<file path="config.mk">
export PLATFORM = ihp-sg13g2
export DESIGN_NAME = btn_debounce_flat
export DESIGN_NICKNAME = d
export VERILOG_FILES = /design/src/rtl/btn_debounce_if.sv /design/src/rtl/btn_debounce.sv /design/src/flat_wrapper.sv
export SDC_FILE = /design/constraint.sdc
export NUM_CORES = 1
export LEC_CHECK = 0
export ABC_AREA = 0
export BUFFER_PORTS_ARGS = -buffer_cell sg13g2_buf_2
export CAP_MARGIN = 20
export CORE_ASPECT_RATIO = 1.4
export CORE_MARGIN = 30
export CORE_UTILIZATION = 50
export CTS_BUF_LIST = sg13g2_buf_4 sg13g2_buf_8 sg13g2_buf_16
export CTS_CLUSTER_SIZE = 7
export DETAILED_ROUTE_END_ITERATION = 10
export PLACE_DENSITY = 0.7
export RECOVER_POWER = 25
export SYNTH_ARGS = -nofsm -noshare
export SYNTH_HDL_FRONTEND = slang
export SYNTH_SLANG_ARGS = --single-unit
export TNS_END_PERCENT = 1
</file>
<file path="constraint.sdc">
create_clock -name i_clk_fpga -period 1.1 [get_ports i_clk_fpga]
set_input_delay 0.22 -clock i_clk_fpga [delete_from_list [all_inputs] [get_ports i_clk_fpga]]
set_output_delay 0.22 -clock i_clk_fpga [all_outputs]
set_load 0.005 [all_outputs]
</file>
<file path="src/rtl/btn_debounce_if.sv">
// Button conditioner signal bundle: raw pad in, conditioned level/strobes out.
// The master drives the pad; the slave (the debouncer) drives the conditioned outputs.
interface btn_debounce_if;
  logic i_btn;
  logic o_level;
  logic o_press;
  logic o_release;
  logic o_toggle;

  modport master (
    output i_btn,
    input  o_level,
    input  o_press,
    input  o_release,
    input  o_toggle
  );

  modport slave (
    input  i_btn,
    output o_level,
    output o_press,
    output o_release,
    output o_toggle
  );
endinterface

</file>
<file path="src/rtl/btn_debounce.sv">
// Push-button conditioner: 2-flop synchroniser, 4-state debounce FSM,
// registered level, one-cycle press/release strobes and a press-toggled level.
module btn_debounce #(
  parameter int DB_CYCLES     = 1_000_000,
  parameter bit IN_ACTIVE_LOW = 1'b1,
  parameter bit TOGGLE_INIT   = 1'b0
) (
  input  logic          i_clk_fpga,
  input  logic          reset,
  btn_debounce_if.slave btn
);

  localparam int              CNT_W    = (DB_CYCLES > 2) ? $clog2(DB_CYCLES) : 1;
  localparam logic [CNT_W-1:0] CNT_LAST = CNT_W'(DB_CYCLES - 1);

  typedef enum logic [1:0] {
    ST_REL,
    ST_ARM_P,
    ST_PRS,
    ST_ARM_R
  } state_e;

  state_e             state_q, state_d;
  logic [CNT_W-1:0]   cnt_q, cnt_d;
  logic               s1_q, s2_q;
  logic               level_q, level_d;
  logic               press_q, press_d;
  logic               release_q, release_d;
  logic               toggle_q, toggle_d;
  logic               pressed;

  // NOTE: non-blocking assignments let s2_q capture the old s1_q, forming a real two-stage chain.
  always_ff @(posedge i_clk_fpga) begin
    if (!reset) begin
      s1_q <= IN_ACTIVE_LOW;
      s2_q <= IN_ACTIVE_LOW;
    end else begin
      s1_q <= btn.i_btn;
      s2_q <= s1_q;
    end
  end

  assign pressed = s2_q ^ IN_ACTIVE_LOW;

  always_ff @(posedge i_clk_fpga) begin
    if (!reset) begin
      state_q   <= ST_REL;
      cnt_q     <= '0;
      level_q   <= 1'b0;
      press_q   <= 1'b0;
      release_q <= 1'b0;
      toggle_q  <= TOGGLE_INIT;
    end else begin
      state_q   <= state_d;
      cnt_q     <= cnt_d;
      level_q   <= level_d;
      press_q   <= press_d;
      release_q <= release_d;
      toggle_q  <= toggle_d;
    end
  end

  // NOTE: every signal written here gets a default first so no path can infer a latch.
  always_comb begin
    state_d   = state_q;
    cnt_d     = cnt_q;
    press_d   = 1'b0;
    release_d = 1'b0;
    toggle_d  = toggle_q;

    unique case (state_q)
      ST_REL: begin
        if (pressed) begin
          state_d = ST_ARM_P;
          cnt_d   = '0;
        end
      end
      ST_ARM_P: begin
        if (!pressed) begin
          state_d = ST_REL;
          cnt_d   = '0;
        end else if (cnt_q == CNT_LAST) begin
          state_d  = ST_PRS;
          cnt_d    = '0;
          press_d  = 1'b1;
          toggle_d = ~toggle_q;
        end else begin
          cnt_d = cnt_q + 1'b1;
        end
      end
      ST_PRS: begin
        if (!pressed) begin
          state_d = ST_ARM_R;
          cnt_d   = '0;
        end
      end
      ST_ARM_R: begin
        if (pressed) begin
          state_d = ST_PRS;
          cnt_d   = '0;
        end else if (cnt_q == CNT_LAST) begin
          state_d   = ST_REL;
          cnt_d     = '0;
          release_d = 1'b1;
        end else begin
          cnt_d = cnt_q + 1'b1;
        end
      end
      default: begin
        state_d = ST_REL;
        cnt_d   = '0;
      end
    endcase

    // Level follows the accepted side of the FSM, so it flips on the same edge as the strobe.
    level_d = (state_d == ST_PRS) || (state_d == ST_ARM_R);
  end

  assign btn.o_level   = level_q;
  assign btn.o_press   = press_q;
  assign btn.o_release = release_q;
  assign btn.o_toggle  = toggle_q;

endmodule

</file>
<file path="src/flat_wrapper.sv">
// flat-port wrapper written by rule: the top's interface ports become plain ports
module btn_debounce_flat 
#(
  parameter int DB_CYCLES     = 1_000_000,
  parameter bit IN_ACTIVE_LOW = 1'b1,
  parameter bit TOGGLE_INIT   = 1'b0
)
  (i_clk_fpga, reset, btn_i_btn, btn_o_level, btn_o_press, btn_o_release, btn_o_toggle);
  btn_debounce_if btn_i ();
  input  logic i_clk_fpga;
  input  logic reset;
  input wire logic [$bits(btn_i.i_btn)-1:0] btn_i_btn;
  output wire logic [$bits(btn_i.o_level)-1:0] btn_o_level;
  output wire logic [$bits(btn_i.o_press)-1:0] btn_o_press;
  output wire logic [$bits(btn_i.o_release)-1:0] btn_o_release;
  output wire logic [$bits(btn_i.o_toggle)-1:0] btn_o_toggle;
  assign btn_i.i_btn = btn_i_btn;
  assign btn_o_level = btn_i.o_level;
  assign btn_o_press = btn_i.o_press;
  assign btn_o_release = btn_i.o_release;
  assign btn_o_toggle = btn_i.o_toggle;
  btn_debounce #(.DB_CYCLES(DB_CYCLES), .IN_ACTIVE_LOW(IN_ACTIVE_LOW), .TOGGLE_INIT(TOGGLE_INIT)) u_core (.i_clk_fpga(i_clk_fpga), .reset(reset), .btn(btn_i));
endmodule
</file>
<file path="ihp-sg13g2_excerpts/config.mk">
# Excerpt of ihp-sg13g2/config.mk
# A value set with ?= is a default, which the design's own settings replace.
export DONT_USE_CELLS += \
sg13g2_lgcp_1 \
sg13g2_sighold \
sg13g2_slgcp_1 \
sg13g2_dfrbp_2
export IO_PLACER_V ?= Metal2
export IO_PLACER_H ?= Metal3
export MIN_ROUTING_LAYER    ?= Metal2
export MAX_ROUTING_LAYER    ?= Metal5
</file>
<file path="ihp-sg13g2_excerpts/tech.lef">
# Excerpt of ihp-sg13g2/lef/sg13g2_tech.lef
LAYER Metal2
  TYPE ROUTING ;
  DIRECTION VERTICAL ;
  PITCH 0.48 ;
  WIDTH 0.20 ;
END Metal2
LAYER Metal3
  TYPE ROUTING ;
  DIRECTION HORIZONTAL ;
  PITCH 0.42 ;
  WIDTH 0.20 ;
END Metal3
LAYER Metal4
  TYPE ROUTING ;
  DIRECTION VERTICAL ;
  PITCH 0.48 ;
  WIDTH 0.20 ;
END Metal4
LAYER Metal5
  TYPE ROUTING ;
  DIRECTION HORIZONTAL ;
  PITCH 0.42 ;
  WIDTH 0.20 ;
END Metal5
# Excerpt of ihp-sg13g2/lef/sg13g2_stdcell.lef
SITE CoreSite
  CLASS CORE ;
  SIZE 0.48 BY 3.78 ;
END CoreSite
</file>
<file path="ihp-sg13g2_excerpts/setRC.tcl">
# Excerpt of ihp-sg13g2/setRC.tcl
# kohm/um and pF/um, for estimates until the routed wires are extracted.
set_layer_rc -layer Metal2 -resistance 2.53519E-03 -capacitance 1.69121E-04
set_layer_rc -layer Metal3 -resistance 1.54329E-03 -capacitance 1.82832E-04
set_layer_rc -layer Metal4 -resistance 6.31424E-04 -capacitance 1.66454E-04
set_layer_rc -layer Metal5 -resistance 6.84051E-04 -capacitance 8.57431E-05
set_wire_rc -signal -resistance 2.07259E-03 -capacitance 1.73072E-04
set_wire_rc -clock -resistance 2.48603E-03 -capacitance 1.44812E-04
</file>
<file path="ihp-sg13g2_excerpts/cells.lib">
/* Parts of the Liberty data used for synthesis and timing (excerpt, values as in the source).
   Cells: for some kinds of gate, the type with the most instances after synthesis (run 1). It also
   covers part of the worst setup path after synthesis (run 1). Delay tables are given for some arcs
   of that path, cut to the rows and columns near its slews and loads. Further tables are examples,
   with their first few index points only. Everything else is left out. */
/* ihp-sg13g2/lib/sg13g2_stdcell_typ_1p20V_25C.lib */
library (sg13g2_stdcell_typ_1p20V_25C) {
  delay_model : table_lookup;
  capacitive_load_unit (1,pf);
  leakage_power_unit : "1pW";
  time_unit : "1ns";
  voltage_unit : "1V";
  nom_temperature : 25;
  nom_voltage : 1.2;
  operating_conditions (sg13g2_stdcell_typ_1p20V_25C) {
    process : 1;
    temperature : 25;
    voltage : 1.2;
  }
  power_lut_template (POWER_7x7ds1) {
    variable_1 : input_transition_time;
    variable_2 : total_output_net_capacitance;
  }
  lu_table_template (TIMING_DELAY_7x7ds1) {
    variable_1 : input_net_transition;
    variable_2 : total_output_net_capacitance;
  }
  power_lut_template (passive_POWER_7x1ds1) {
    variable_1 : input_transition_time;
  }
  cell (sg13g2_and4_1) {
    area : 14.5152;
    pin (X) {
      direction : "output";
      function : "(A*B*C*D)";
      max_capacitance : 0.3;
      timing () {
        related_pin : "C";
        timing_sense : positive_unate;
        timing_type : combinational;
        cell_rise (TIMING_DELAY_7x7ds1) {
          index_1 ("0.0186, 0.0966, 0.174, 0.3294");
          index_2 ("0.001, 0.0234, 0.039");
          values ( \
            "0.135677, 0.218892, 0.264012", \
            "0.163985, 0.247489, 0.292928", \
            "0.185561, 0.270213, 0.315775", \
            "0.219531, 0.307341, 0.353256" \
          );
        }
      }
    }
    pin (A) {
      direction : "input";
      capacitance : 0.00236977;
    }
    pin (B) {
      direction : "input";
      capacitance : 0.00249579;
    }
    pin (C) {
      direction : "input";
      capacitance : 0.00249119;
    }
    pin (D) {
      direction : "input";
      capacitance : 0.00249915;
    }
  }
  cell (sg13g2_dfrbpq_1) {
    area : 48.9888;
    cell_leakage_power : 510.516;
    pin (Q) {
      direction : "output";
      function : "IQ";
      max_capacitance : 0.3;
      timing () {
        related_pin : "CLK";
        timing_sense : non_unate;
        timing_type : rising_edge;
        cell_rise (TIMING_DELAY_7x7ds1) {
          index_1 ("0.0186, 0.0966, 0.174");
          index_2 ("0.001, 0.0234, 0.039");
          values ( \
            "0.156312, 0.221556, 0.264872", \
            "0.193883, 0.259702, 0.303134", \
            "0.219552, 0.28525, 0.328671" \
          );
        }
      }
    }
    pin (CLK) {
      direction : "input";
      capacitance : 0.00276968;
      internal_power () {
        rise_power (passive_POWER_7x1ds1) {
          index_1 ("0.0186, 0.0966");
          values ( \
            "0.0110468, 0.0106605" \
          );
        }
      }
    }
    pin (D) {
      direction : "input";
      capacitance : 0.00141962;
    }
    pin (RESET_B) {
      direction : "input";
      capacitance : 0.00508666;
    }
    ff (IQ,IQN) {
      clear : "RESET_B'";
      clocked_on : "CLK";
      next_state : "D";
    }
  }
  cell (sg13g2_nand4_1) {
    area : 10.8864;
    cell_leakage_power : 91.5718;
    pin (Y) {
      direction : "output";
      function : "!(A*B*C*D)";
      max_capacitance : 0.3;
      timing () {
        related_pin : "B";
        timing_sense : negative_unate;
        timing_type : combinational;
        cell_rise (TIMING_DELAY_7x7ds1) {
          index_1 ("0.0186, 0.0966");
          index_2 ("0.001, 0.0234, 0.039");
          values ( \
            "0.0312434, 0.0946567, 0.137975", \
            "0.059887, 0.138172, 0.182566" \
          );
        }
        cell_fall (TIMING_DELAY_7x7ds1) {
          index_1 ("0.0186, 0.0966, 0.174");
          index_2 ("0.001, 0.0234");
          values ( \
            "0.0712232, 0.249198", \
            "0.0971045, 0.281225", \
            "0.115536, 0.311595" \
          );
        }
      }
      internal_power () {
        related_pin : "D";
        rise_power (POWER_7x7ds1) {
          index_1 ("0.0186, 0.0966");
          index_2 ("0.001, 0.0234");
          values ( \
            "0.00263713, 0.00259477", \
            "0.00240867, 0.00250077" \
          );
        }
      }
    }
    pin (A) {
      direction : "input";
      capacitance : 0.00287103;
    }
    pin (B) {
      direction : "input";
      capacitance : 0.00301034;
    }
    pin (C) {
      direction : "input";
      capacitance : 0.00302907;
    }
    pin (D) {
      direction : "input";
      capacitance : 0.00299934;
    }
  }
  cell (sg13g2_nor2_1) {
    area : 7.2576;
    cell_leakage_power : 82.9235;
    pin (Y) {
      direction : "output";
      function : "!(A+B)";
      max_capacitance : 0.3;
    }
    pin (A) {
      direction : "input";
      capacitance : 0.00304068;
    }
    pin (B) {
      direction : "input";
      capacitance : 0.00291906;
    }
  }
  cell (sg13g2_nor3_2) {
    area : 16.3296;
    pin (Y) {
      direction : "output";
      function : "!(A+B+C)";
      max_capacitance : 0.6;
      timing () {
        related_pin : "A";
        timing_sense : negative_unate;
        timing_type : combinational;
        cell_rise (TIMING_DELAY_7x7ds1) {
          index_1 ("0.174, 0.3294, 0.6408");
          index_2 ("0.001, 0.0468");
          values ( \
            "0.109775, 0.323608", \
            "0.128533, 0.362803", \
            "0.149125, 0.428172" \
          );
        }
      }
    }
    pin (A) {
      direction : "input";
      capacitance : 0.00575969;
    }
    pin (B) {
      direction : "input";
      capacitance : 0.0057518;
    }
    pin (C) {
      direction : "input";
      capacitance : 0.00557185;
    }
  }
}
</file>
Use of the excerpt's cells after synthesis (run 1)
- instances and area (library cell ; number ; area of all instances (µm²)):
    dfrbpq_1 ; 27 ; 1322.7
    nand4_1 ; 21 ; 228.6
    nor2_1 ; 21 ; 152.4
    and4_1 ; 3 ; 43.5
    nor3_2 ; 1 ; 16.3
    types not in the excerpt (25) ; 127 ; 1202.9
    all cells ; 200 ; 2966.5

Cell delays on the worst setup path before layout (run 1)
No wires, ideal clock.
- kind: reg-to-reg
- clock arrival at the launching flip-flop: 0.0000 ns
- arcs (library cell ; pins ; transitions ; input slew (ns) ; output load (pF) ; cell delay (ns) ; output arrival (ns)):
    dfrbpq_1 ; CLK->Q ; rise->rise ; 0.0000 ; 0.0178 ; 0.1963 ; 0.1963
    nand4_1 ; B->Y ; rise->fall ; 0.0818 ; 0.0178 ; 0.2292 ; 0.4255
    nor3_2 ; A->Y ; fall->rise ; 0.2285 ; 0.0149 ; 0.1834 ; 0.6088
    and4_1 ; C->X ; rise->rise ; 0.1530 ; 0.0063 ; 0.1996 ; 0.8084
    nand4_1 ; C->Y ; rise->fall ; 0.0526 ; 0.0029 ; 0.1057 ; 0.9142
    nand4_1 ; B->Y ; fall->rise ; 0.0736 ; 0.0014 ; 0.0528 ; 0.9669
- arrival time: 0.9669 ns
- data required time: 0.9790 ns
- setup slack: 0.0121 ns

==> impl_metrics.yaml, run 1 <==
worst_setup_path:
  cpPeakStageDelay_ns: 0.26
  r2r-start: "u_core.cnt_q[11]$_SDFFE_PN0P_"
  cp_max_fo: 5
  cp-end-kind: "register"
  timing.critical_path.buf_inv: 1
  ff2ff_setup_slack_ns: -0.002
  required_ns: 1.17
  cp_top_family: "simple AND/OR/NAND/NOR gates"
  cp.arrival_ns: 1.17
  r2r_cells: 5
  crit_path_cell_trace: "buf_1 > nor4_2 > and4_2 > mux2_1 > nor2_1"
  cp_slowest_cell: "and4_2"
  critPathLaunchType: "register"
  r2r_end: "u_core.btn.o_level$_SDFF_PN0_"
  critPathKind: "register to register"
global_routing:
  grt_usage: 0.0418
  grt_pass1_wl_mm: 8.91
  antenna_found_initial: 0
  grt_max_degree: 9
  grt_pass1_vias: 1497
  overflow: 0
cells_and_area:
  final_cells: 277
  diodes: 0
  fin_nets: 281
  final_cell_area_sq_um: 3620
  syn_to_final_growth_pct: 22.0
  drive_gt1_frac: 0.134
  fillerInstances: 341
detailed_routing:
  ant_nets: 0
  drc: 0
  wirelength_mm: 5.46
  vias: 1547
  viasPerCell: 5.58
  firstDrtPassIters: 4
  drtIter0Drc: 70
  routedWlPerCell_um: 19.7
sta:
  period_needed_ns: 1.10
  setup_ws_ns: -0.00205
  skew_ns: 0.00478
  finalMaxSlewViolations: 0
  max_slew.worst_pin.slew_ns: 0.214
  relSlewSlack: 0.915
  rsz0062_at_grt: "true"
  min_period_over_period: 1.00
  hold_viol: 0
  setup-violations-final: 1
  timing.fmax_mhz: 907
  drv_fanout: 0
placement:
  placed_cells: 270
  gp_congestion: 0.463
  io_buffer_count: 6
  dpl_cell_area_sq_um: 3470
  hpwl_mm: 4.24
floorplanning:
  die_x_um: 125
  dieHeight_um: 151
  start_util: 0.505
  core_sq_um: 5880
  taps: 0
  dieArea_sq_um: 18900
  pin_count: 7
  num_rows: 24
hold_path:
  min_to: "u_core.s1_q$_SDFF_PN1_"
  worstHoldStart: "btn_i_btn"
  min_path_type: "input port to register"
  hold_depth: 2
outcome:
  outcome: "complete, but fails checks"
  violations: "negative setup slack"
yosys:
  synth_cells: 200
  synth_flop_cell: "dfrbpq_1"
  postSynthAreaPerCell_sq_um: 14.8
  yosysSeqAreaShare: 0.446
  synth_top_area_cell: "dfrbpq_1"
  synth_top_area_frac: 0.446
  yosys-top-cells-area: "dfrbpq_1 (45%), nand4_1 (7.7%), nor2_1 (5.1%), a21oi_1 (4.3%), nand2_1 (4.2%)"
  syn_area_sq_um: 2970
  yosys_warnings: 1
  ys_seq_elements: 27
  synth_cell_types: 30
clock_tree:
  cts_num_sinks: 27
  cts_root_buf: "buf_4"
  clkTransAtPathRegs_ns: 0.05
  htreeDepth: 2
  cts_tree: "done"
  cts_max_path_buffers: 2
  insertion_delay_ns: 0.20
  cts_made_buffers: 5
pwr:
  leakage_nw: 151
  vdd_ir_drop_max_v: 0.00458
  power_density_nw_per_um2: 486
job:
  maxCapViolCount: 0
-- cells in the final DEF (no fill, tap or decap), types with 4 or more instances in the layout --
cell / instances
and2_1: 6
nor2_1: 20
inv_1: 12
mux2_1: 4
tiehi: 27
or2_1: 4
dfrbpq_2: 5
nand2_1: 17
buf_4: 8
o21ai_1: 10
nand3_1: 12
buf_1: 40
nor3_1: 8
nand4_1: 21
nand2b_1: 6
a21oi_1: 14
dfrbpq_1: 22
buf_2: 14
-- per-stage QoR --
| stage | utilization | hold WS (ns) | setup slack, ns | setup TNS (ns) | power (mW) |
|---|---|---|---|---|---|
| floorplan | - | 0.253 | 0.0121 | 0 | 1.38 |
| global placement | 0.590 | 0.254 | -0.0292 | -0.0507 | 1.39 |
| detailed placement | 0.590 | 0.255 | -0.0597 | -0.135 | 1.39 |
| CTS | 0.610 | 0.170 | -0.0241 | -0.0728 | 1.77 |
| global route | 0.615 | 0.173 | -0.0674 | -0.659 | 1.81 |
| finish | 0.615 | 0.178 | -0.00205 | -0.00205 | 1.76 |
-- cell type report --
class / instances / area, sq um / area share
inverter: 11 / 59.9 / 0.0165
tie: 27 / 196 / 0.0542
clock buffer: 5 / 72.6 / 0.0201
timing repair buffer: 57 / 461 / 0.127
multi-input combinational: 149 / 1490 / 0.412
clock inverter: 1 / 5.44 / 0.00150
sequential: 27 / 1330 / 0.368
-- repair_timing --
item	4_1_cts	5_1_grt
endpoints found under the setup margin	11	18
pin swaps	4	13
resized for setup	6	10
setup buffers	0	1
hold buffers	0	0
-- worst register-to-register path, stage by stage, from the launching register on --
cell	delay [ns]
dfrbpq_1	0.18
buf_1	0.10
nor4_2	0.18
and4_2	0.26
mux2_1	0.18
nor2_1	0.07
-- worst max-delay path by stage --
| stage | start | slack (ns) | endpoint | cells after the start |
|---|---|---|---|---|
| after floorplan | u_core.cnt_q[3]$_SDFFE_PN0P_ | 0.01 | u_core.cnt_q[19]$_SDFFE_PN0P_ | 5 |
| after CTS | u_core.cnt_q[1]$_SDFFE_PN0P_ | -0.02 | u_core.cnt_q[18]$_SDFFE_PN0P_ | 6 |
| after global routing | u_core.cnt_q[0]$_SDFFE_PN0P_ | -0.07 | u_core.cnt_q[19]$_SDFFE_PN0P_ | 6 |
| after global placement | u_core.cnt_q[11]$_SDFFE_PN0P_ | -0.03 | u_core.btn.o_level$_SDFF_PN0_ | 5 |
| after detailed placement | u_core.cnt_q[11]$_SDFFE_PN0P_ | -0.06 | u_core.btn.o_level$_SDFF_PN0_ | 5 |
| final | u_core.cnt_q[11]$_SDFFE_PN0P_ | -0.002 | u_core.btn.o_level$_SDFF_PN0_ | 5 |
-- routing by layer --
layer | wire length (um) | GRT usage | up-vias | part of all wire
Metal5 | 0 | 0 | - | 0
Metal1 | - | - | 857 | -
Metal2 | 3170 | 0.116 | 657 | 0.58
Metal3 | 2040 | 0.0564 | 33 | 0.37
Metal4 | 244 | 0.00356 | 0 | 0.045
-- cells in the mapped netlist (all sizes together) (6+ instances only) --
| cell type | n |
|---|---|
| a21oi | 14 |
| dfrbpq | 27 |
| nand2 | 18 |
| and2 | 7 |
| nand2b | 6 |
| inv | 11 |
| o21ai | 10 |
| nor3 | 11 |
| nand3 | 12 |
| buf | 12 |
| nand4 | 21 |
| nor2 | 21 |
-- kinds of logic (layout without fill, tap and decap cells) --
kind of cell    Yosys count  in the layout  synth area share
simple gates            116            116             0.369
compound gates           28             28            0.0899
flops                    27             27             0.446
buf+inv                  23             74            0.0636
mux                       4              4            0.0245
other cells               1             27           0.00245
xor+xnor                  1              1           0.00489
-- where the power goes --
group / total [mW] / internal [mW] / switching, mW
clock network: 0.381 / 0.171 / 0.210
registers: 1.32 / 1.32 / 0.00146
logic: 0.0546 / 0.0146 / 0.0400
total: 1.76 / 1.51 / 0.252
-- registers in the layout, indices dropped and copies added, names as in the netlist --
signal / flops
u_core.cnt_q: 20
u_core.btn.o_level: 1
u_core.btn.o_press: 1
u_core.btn.o_release: 1
u_core.btn.o_toggle: 1
u_core.s1_q: 1
u_core.s2_q: 1
u_core.state_q: 1
No activity file was read; power rests on OpenSTA's default activity.
==> run 2: changes to the inputs <==
- CORE_UTILIZATION: 50 -> 35
- PLACE_DENSITY: 0.7 -> 0.52
==> run 2 against run 1 <==
Sequential power about the same. The flow now finishes without violations. Critical endpoint is now u_core.cnt_q[12]$_SDFFE_PN0P_. Wire length increased by 5.3%. Highest routed layer unchanged. Worst setup slack improved by 0.018 ns. Final cell count increased by 3.6%. Sequential share of layout area decreased by 1.3 points. Critical path type unchanged.
==> impl_metrics.yaml, run 2 (synthesis results as in run 1) <==
sta:
  timing.fmax_mhz: 923
  drv_fanout: 0
  whs_ns: 0.178
  rsz0062_at_grt: "true"
  hold_viol: 0
  max_slew.worst_pin.slew_ns: 0.191
  skew_ns: 0.00207
  finalMaxSlewViolations: 0
  setup-violations-final: 0
  min_period_over_period: 0.985
  relSlewSlack: 0.924
  period_needed_ns: 1.08
pwr:
  switchingPower_mw: 0.257
  p_seq_frac: 0.749
  vdd_ir_drop_max_v: 0.00236
  p_clk_frac: 0.217
  total_power_mw: 1.77
  p_comb_frac: 0.034
  switching_share: 0.146
  intPower_mw: 1.51
  leakage_nw: 283
  power_density_nw_per_um2: 469
worst_setup_path:
  cp.arrival_ns: 1.17
  critPathLaunchType: "register"
  cp-end-kind: "register"
  cp_max_fo: 4
  r2r-start: "u_core.cnt_q[6]$_SDFFE_PN0P_"
  required_ns: 1.19
  critPathKind: "register to register"
  worstSetupStartpoint: "u_core.cnt_q[6]$_SDFFE_PN0P_"
floorplanning:
  start_util: 0.363
  core_sq_um: 8180
  dieArea_sq_um: 23300
  taps: 0
  die_x_um: 138
  pin_count: 7
  num_rows: 28
  dieHeight_um: 169
global_routing:
  grt_usage: 0.0347
  grt_pass1_wl_mm: 9.26
  grt_pass1_vias: 1606
  grt_max_degree: 9
  antenna_found_initial: 0
  overflow: 0
detailed_routing:
  ant_nets: 0
  drtIter0Drc: 75
  vias: 1627
  drc: 0
  routedWlPerCell_um: 20.0
  firstDrtPassIters: 4
  wirelength_mm: 5.75
  viasPerCell: 5.67
cells_and_area:
  final_core_util: 0.461
  diodes: 0
  mostFrequentLayoutCell: "buf_1"
  fin_nets: 291
  largest_reg_flops: 20
  top_register: "u_core.cnt_q"
  drive_gt1_frac: 0.188
  syn_to_final_growth_pct: 27.0
  most-common-layout-cells: "buf_1 (47), tiehi (27), nand4_1 (21)"
clock_tree:
  cts_tree: "done"
  cts_made_buffers: 5
  insertion_delay_ns: 0.20
  cts_root_buf: "buf_4"
  cts_num_sinks: 27
  clkTransAtPathRegs_ns: 0.05
  htreeDepth: 2
  cts_max_path_buffers: 2
hold_path:
  worstHoldStart: "btn_i_btn"
  min_path_type: "input port to register"
job:
  maxCapViolCount: 0
placement:
  hpwl_mm: 4.50
  io_buffer_count: 6
  gp_congestion: 0.466
outcome:
  outcome: "finished, final reports clean"
==> run 2: cell types whose count changed in the layout (fill, tap and decap cells not counted), sizes merged <==
cell / change
buf: +10
==> run 2: per-stage QoR <==
stage          TNS [ns]  std cells  area [sq um]  setup WS [ns]
5_1_grt          -0.473        287          3770        -0.0515
4_1_cts         -0.0567        285          3690        -0.0211
3_3_place_gp     -0.758        279          3570         -0.103
3_5_place_dp     -0.811        279          3570         -0.110
6_report              0        287          3770         0.0160
2_1_floorplan         0        226          3160         0.0121
==> run 2: timing repair <==
item,4_1_cts,5_1_grt
hold buffers,0,0
pin swaps,2,26
cloned,0,0
setup buffers,0,2
gates resized for setup,7,24
endpoints found under the setup margin,16,21
==> run 2: power groups by stage <==
stage | clock network, mW | logic, mW | registers, mW
3_5_place_dp | 0 | 0.0587 | 1.34
3_3_place_gp | 0 | 0.0585 | 1.34
4_1_cts | 0.401 | 0.0593 | 1.32
6_report | 0.384 | 0.0604 | 1.32
5_1_grt | 0.441 | 0.0692 | 1.32
2_1_floorplan | 0 | 0.0362 | 1.34
==> run 2: layout make-up <==
type	instances	area [sq um]
Timing Repair Buffer	67	559
Tie cell	27	196
Inverter	11	59.9
Sequential cell	27	1340
Clock buffer	5	72.6
Multi-Input combinational cell	149	1530
Clock inverter	1	5.44
Fill cell	530	4410
==> run 2: path summary, 6_finish.rpt <==
check                                       end  cells after the start  slack (ns)
setup / recovery  u_core.cnt_q[12]$_SDFFE_PN0P_                      7        0.02
hold / removal           u_core.s1_q$_SDFF_PN1_                      2        0.18
setup reg to reg  u_core.cnt_q[12]$_SDFFE_PN0P_                      7        0.02
hold reg to reg          u_core.s2_q$_SDFF_PN1_                      1        0.29
==> run 2: metal layers <==
metal,vias up,wire length [um],global-route usage,part of all wire
Metal1,878,-,-,-
Metal2,720,3440,0.0974,0.60
Metal5,-,0,0,0
Metal4,0,123,0,0.021
Metal3,29,2180,0.0478,0.38
==> run 2: critical path, cell delays in order (launching register included) <==
cell and delay [ns]:
dfrbpq_2 0.21, nand4_1 0.16, buf_2 0.13, nor3_2 0.12, buf_1 0.11, o21ai_1 0.07, mux2_1 0.12, and2_1 0.07
==> run 3: changes to the inputs <==
- PLACE_DENSITY: 0.52 -> 0.5
- clock period: 1.1 -> 1.3 ns (I/O delays scaled with it)
==> run 3 against run 2 <==
Final cell count is 10% lower. Final area is 9.2% lower. Via count is 7.5% lower. Largest cell class unchanged.
==> impl_metrics.yaml, run 3 (synthesis results as in run 1) <==
floorplanning:
  die_x_um: 138
  core_sq_um: 8180
  dieHeight_um: 169
  start_util: 0.363
  dieArea_sq_um: 23300
  pin_count: 7
  taps: 0
  num_rows: 28
sta:
  max_slew.worst_pin.slew_ns: 0.239
  hold_viol: 0
  drv_fanout: 0
  timing.fmax_mhz: 832
  setup-violations-final: 0
  relSlewSlack: 0.905
  period_needed_ns: 1.20
  min_period_over_period: 0.925
  whs_ns: 0.218
  finalMaxSlewViolations: 0
  skew_ns: 0.00382
worst_setup_path:
  cp_slowest_cell: "dfrbpq_1"
  critPathKind: "register to register"
  cp-end-kind: "register"
  crit_path_cell_trace: "and3_1 > and3_1 > and4_1 > mux2_1 > nor2_1"
  cp.arrival_ns: 1.27
  worstSetupStartpoint: "u_core.cnt_q[3]$_SDFFE_PN0P_"
  required_ns: 1.37
  critPathLaunchType: "register"
  cp_max_fo: 6
  cpPeakStageDelay_ns: 0.24
  r2r-start: "u_core.cnt_q[3]$_SDFFE_PN0P_"
  crit_top_cell: "and3_1"
detailed_routing:
  drc: 0
  firstDrtPassIters: 4
  routedWlPerCell_um: 20.7
  wirelength_mm: 5.33
  ant_nets: 0
  route.metal4.wl_um: 205
  viasPerCell: 5.83
  wl_metal2_mm: 3.07
  drtIter0Drc: 76
  vias: 1505
  metal3_length_mm: 2.05
cells_and_area:
  final_cells: 258
  top_register: "u_core.cnt_q"
  drive_gt1_frac: 0.0581
  final_cell_area_sq_um: 3420
  mostFrequentLayoutCell: "buf_1"
  largest_reg_flops: 20
  syn_to_final_growth_pct: 15.4
  most-common-layout-cells: "buf_1 (32), dfrbpq_1 (27), tiehi (27)"
  diodes: 0
  final_core_util: 0.418
  fin_nets: 262
clock_tree:
  insertion_delay_ns: 0.19
  cts_root_buf: "buf_4"
  clkTransAtPathRegs_ns: 0.05
  cts_max_path_buffers: 2
  cts_hold_buf: 0
  cts_made_buffers: 5
  htreeDepth: 2
  cts_num_sinks: 27
  cts_tree: "done"
job:
  maxCapViolCount: 0
global_routing:
  antenna_found_initial: 0
  grt_pass1_wl_mm: 8.81
  overflow: 0
  grt_pass1_vias: 1511
  grt_usage: 0.0327
  grt_max_degree: 9
hold_path:
  worstHoldStart: "btn_i_btn"
  min_path_type: "input port to register"
pwr:
  power_density_nw_per_um2: 433
  vdd_ir_drop_max_v: 0.00351
  leakage_nw: 302
outcome:
  outcome: "finished, final reports clean"
placement:
  dpl_cell_area_sq_um: 3330
  io_buffer_count: 6
  hpwl_mm: 4.11
  gp_congestion: 0.461
  placed_cells: 251
## run 3: layer usage
layer | global-route usage | part of all wire | vias up
Metal5 | 0 | 0 | -
Metal4 | 0 | 0.038 | 0
Metal3 | 0.0455 | 0.39 | 40
Metal2 | 0.0911 | 0.58 | 646
Metal1 | - | - | 819
## run 3: area by class of cell
type,instances,area (sq um)
clock inverter,1,5.44
sequential,27,1320
multi-input combinational,149,1460
fill,535,4760
clock buffer,5,72.6
tie,27,196
inverter,11,59.9
timing repair buffer,38,307
## run 3: power by group
group          switching, mW  total (mW)  internal (mW)
logic                 0.0338      0.0453         0.0115
registers            0.00201        1.12           1.12
clock network          0.174       0.319          0.145
## run 3: critical path, delay by kind of cell (launching register included)
family / cells / cell delay [ns]
and+or+nand+nor: 4 / 0.64
muxes: 1 / 0.19
DFF: 1 / 0.24
## run 3: final timing paths
| path | endpoint | slack, ns | cells after the start |
|---|---|---|---|
| worst min-delay path | u_core.s1_q$_SDFF_PN1_ | 0.22 | 2 |
| worst max register to register | u_core.btn.o_level$_SDFF_PN0_ | 0.1 | 5 |
| worst max-delay path | u_core.btn.o_level$_SDFF_PN0_ | 0.1 | 5 |
| worst min register to register | u_core.s2_q$_SDFF_PN1_ | 0.28 | 1 |
## run 3: per-stage QoR
step,setup slack [ns],TNS [ns],power [mW]
CTS,0.0893,0,1.50
global route,-0.00976,-0.00976,1.54
floorplan,0.212,0,1.16
global placement,0.0852,0,1.18
finish,0.0981,0,1.48
detailed placement,0.110,0,1.18
## run 3: timing repair
action / 4_1_cts / 5_1_grt
resized for setup: 0 / 1
setup endpoints to repair: 0 / 5
setup buffers: 0 / 1
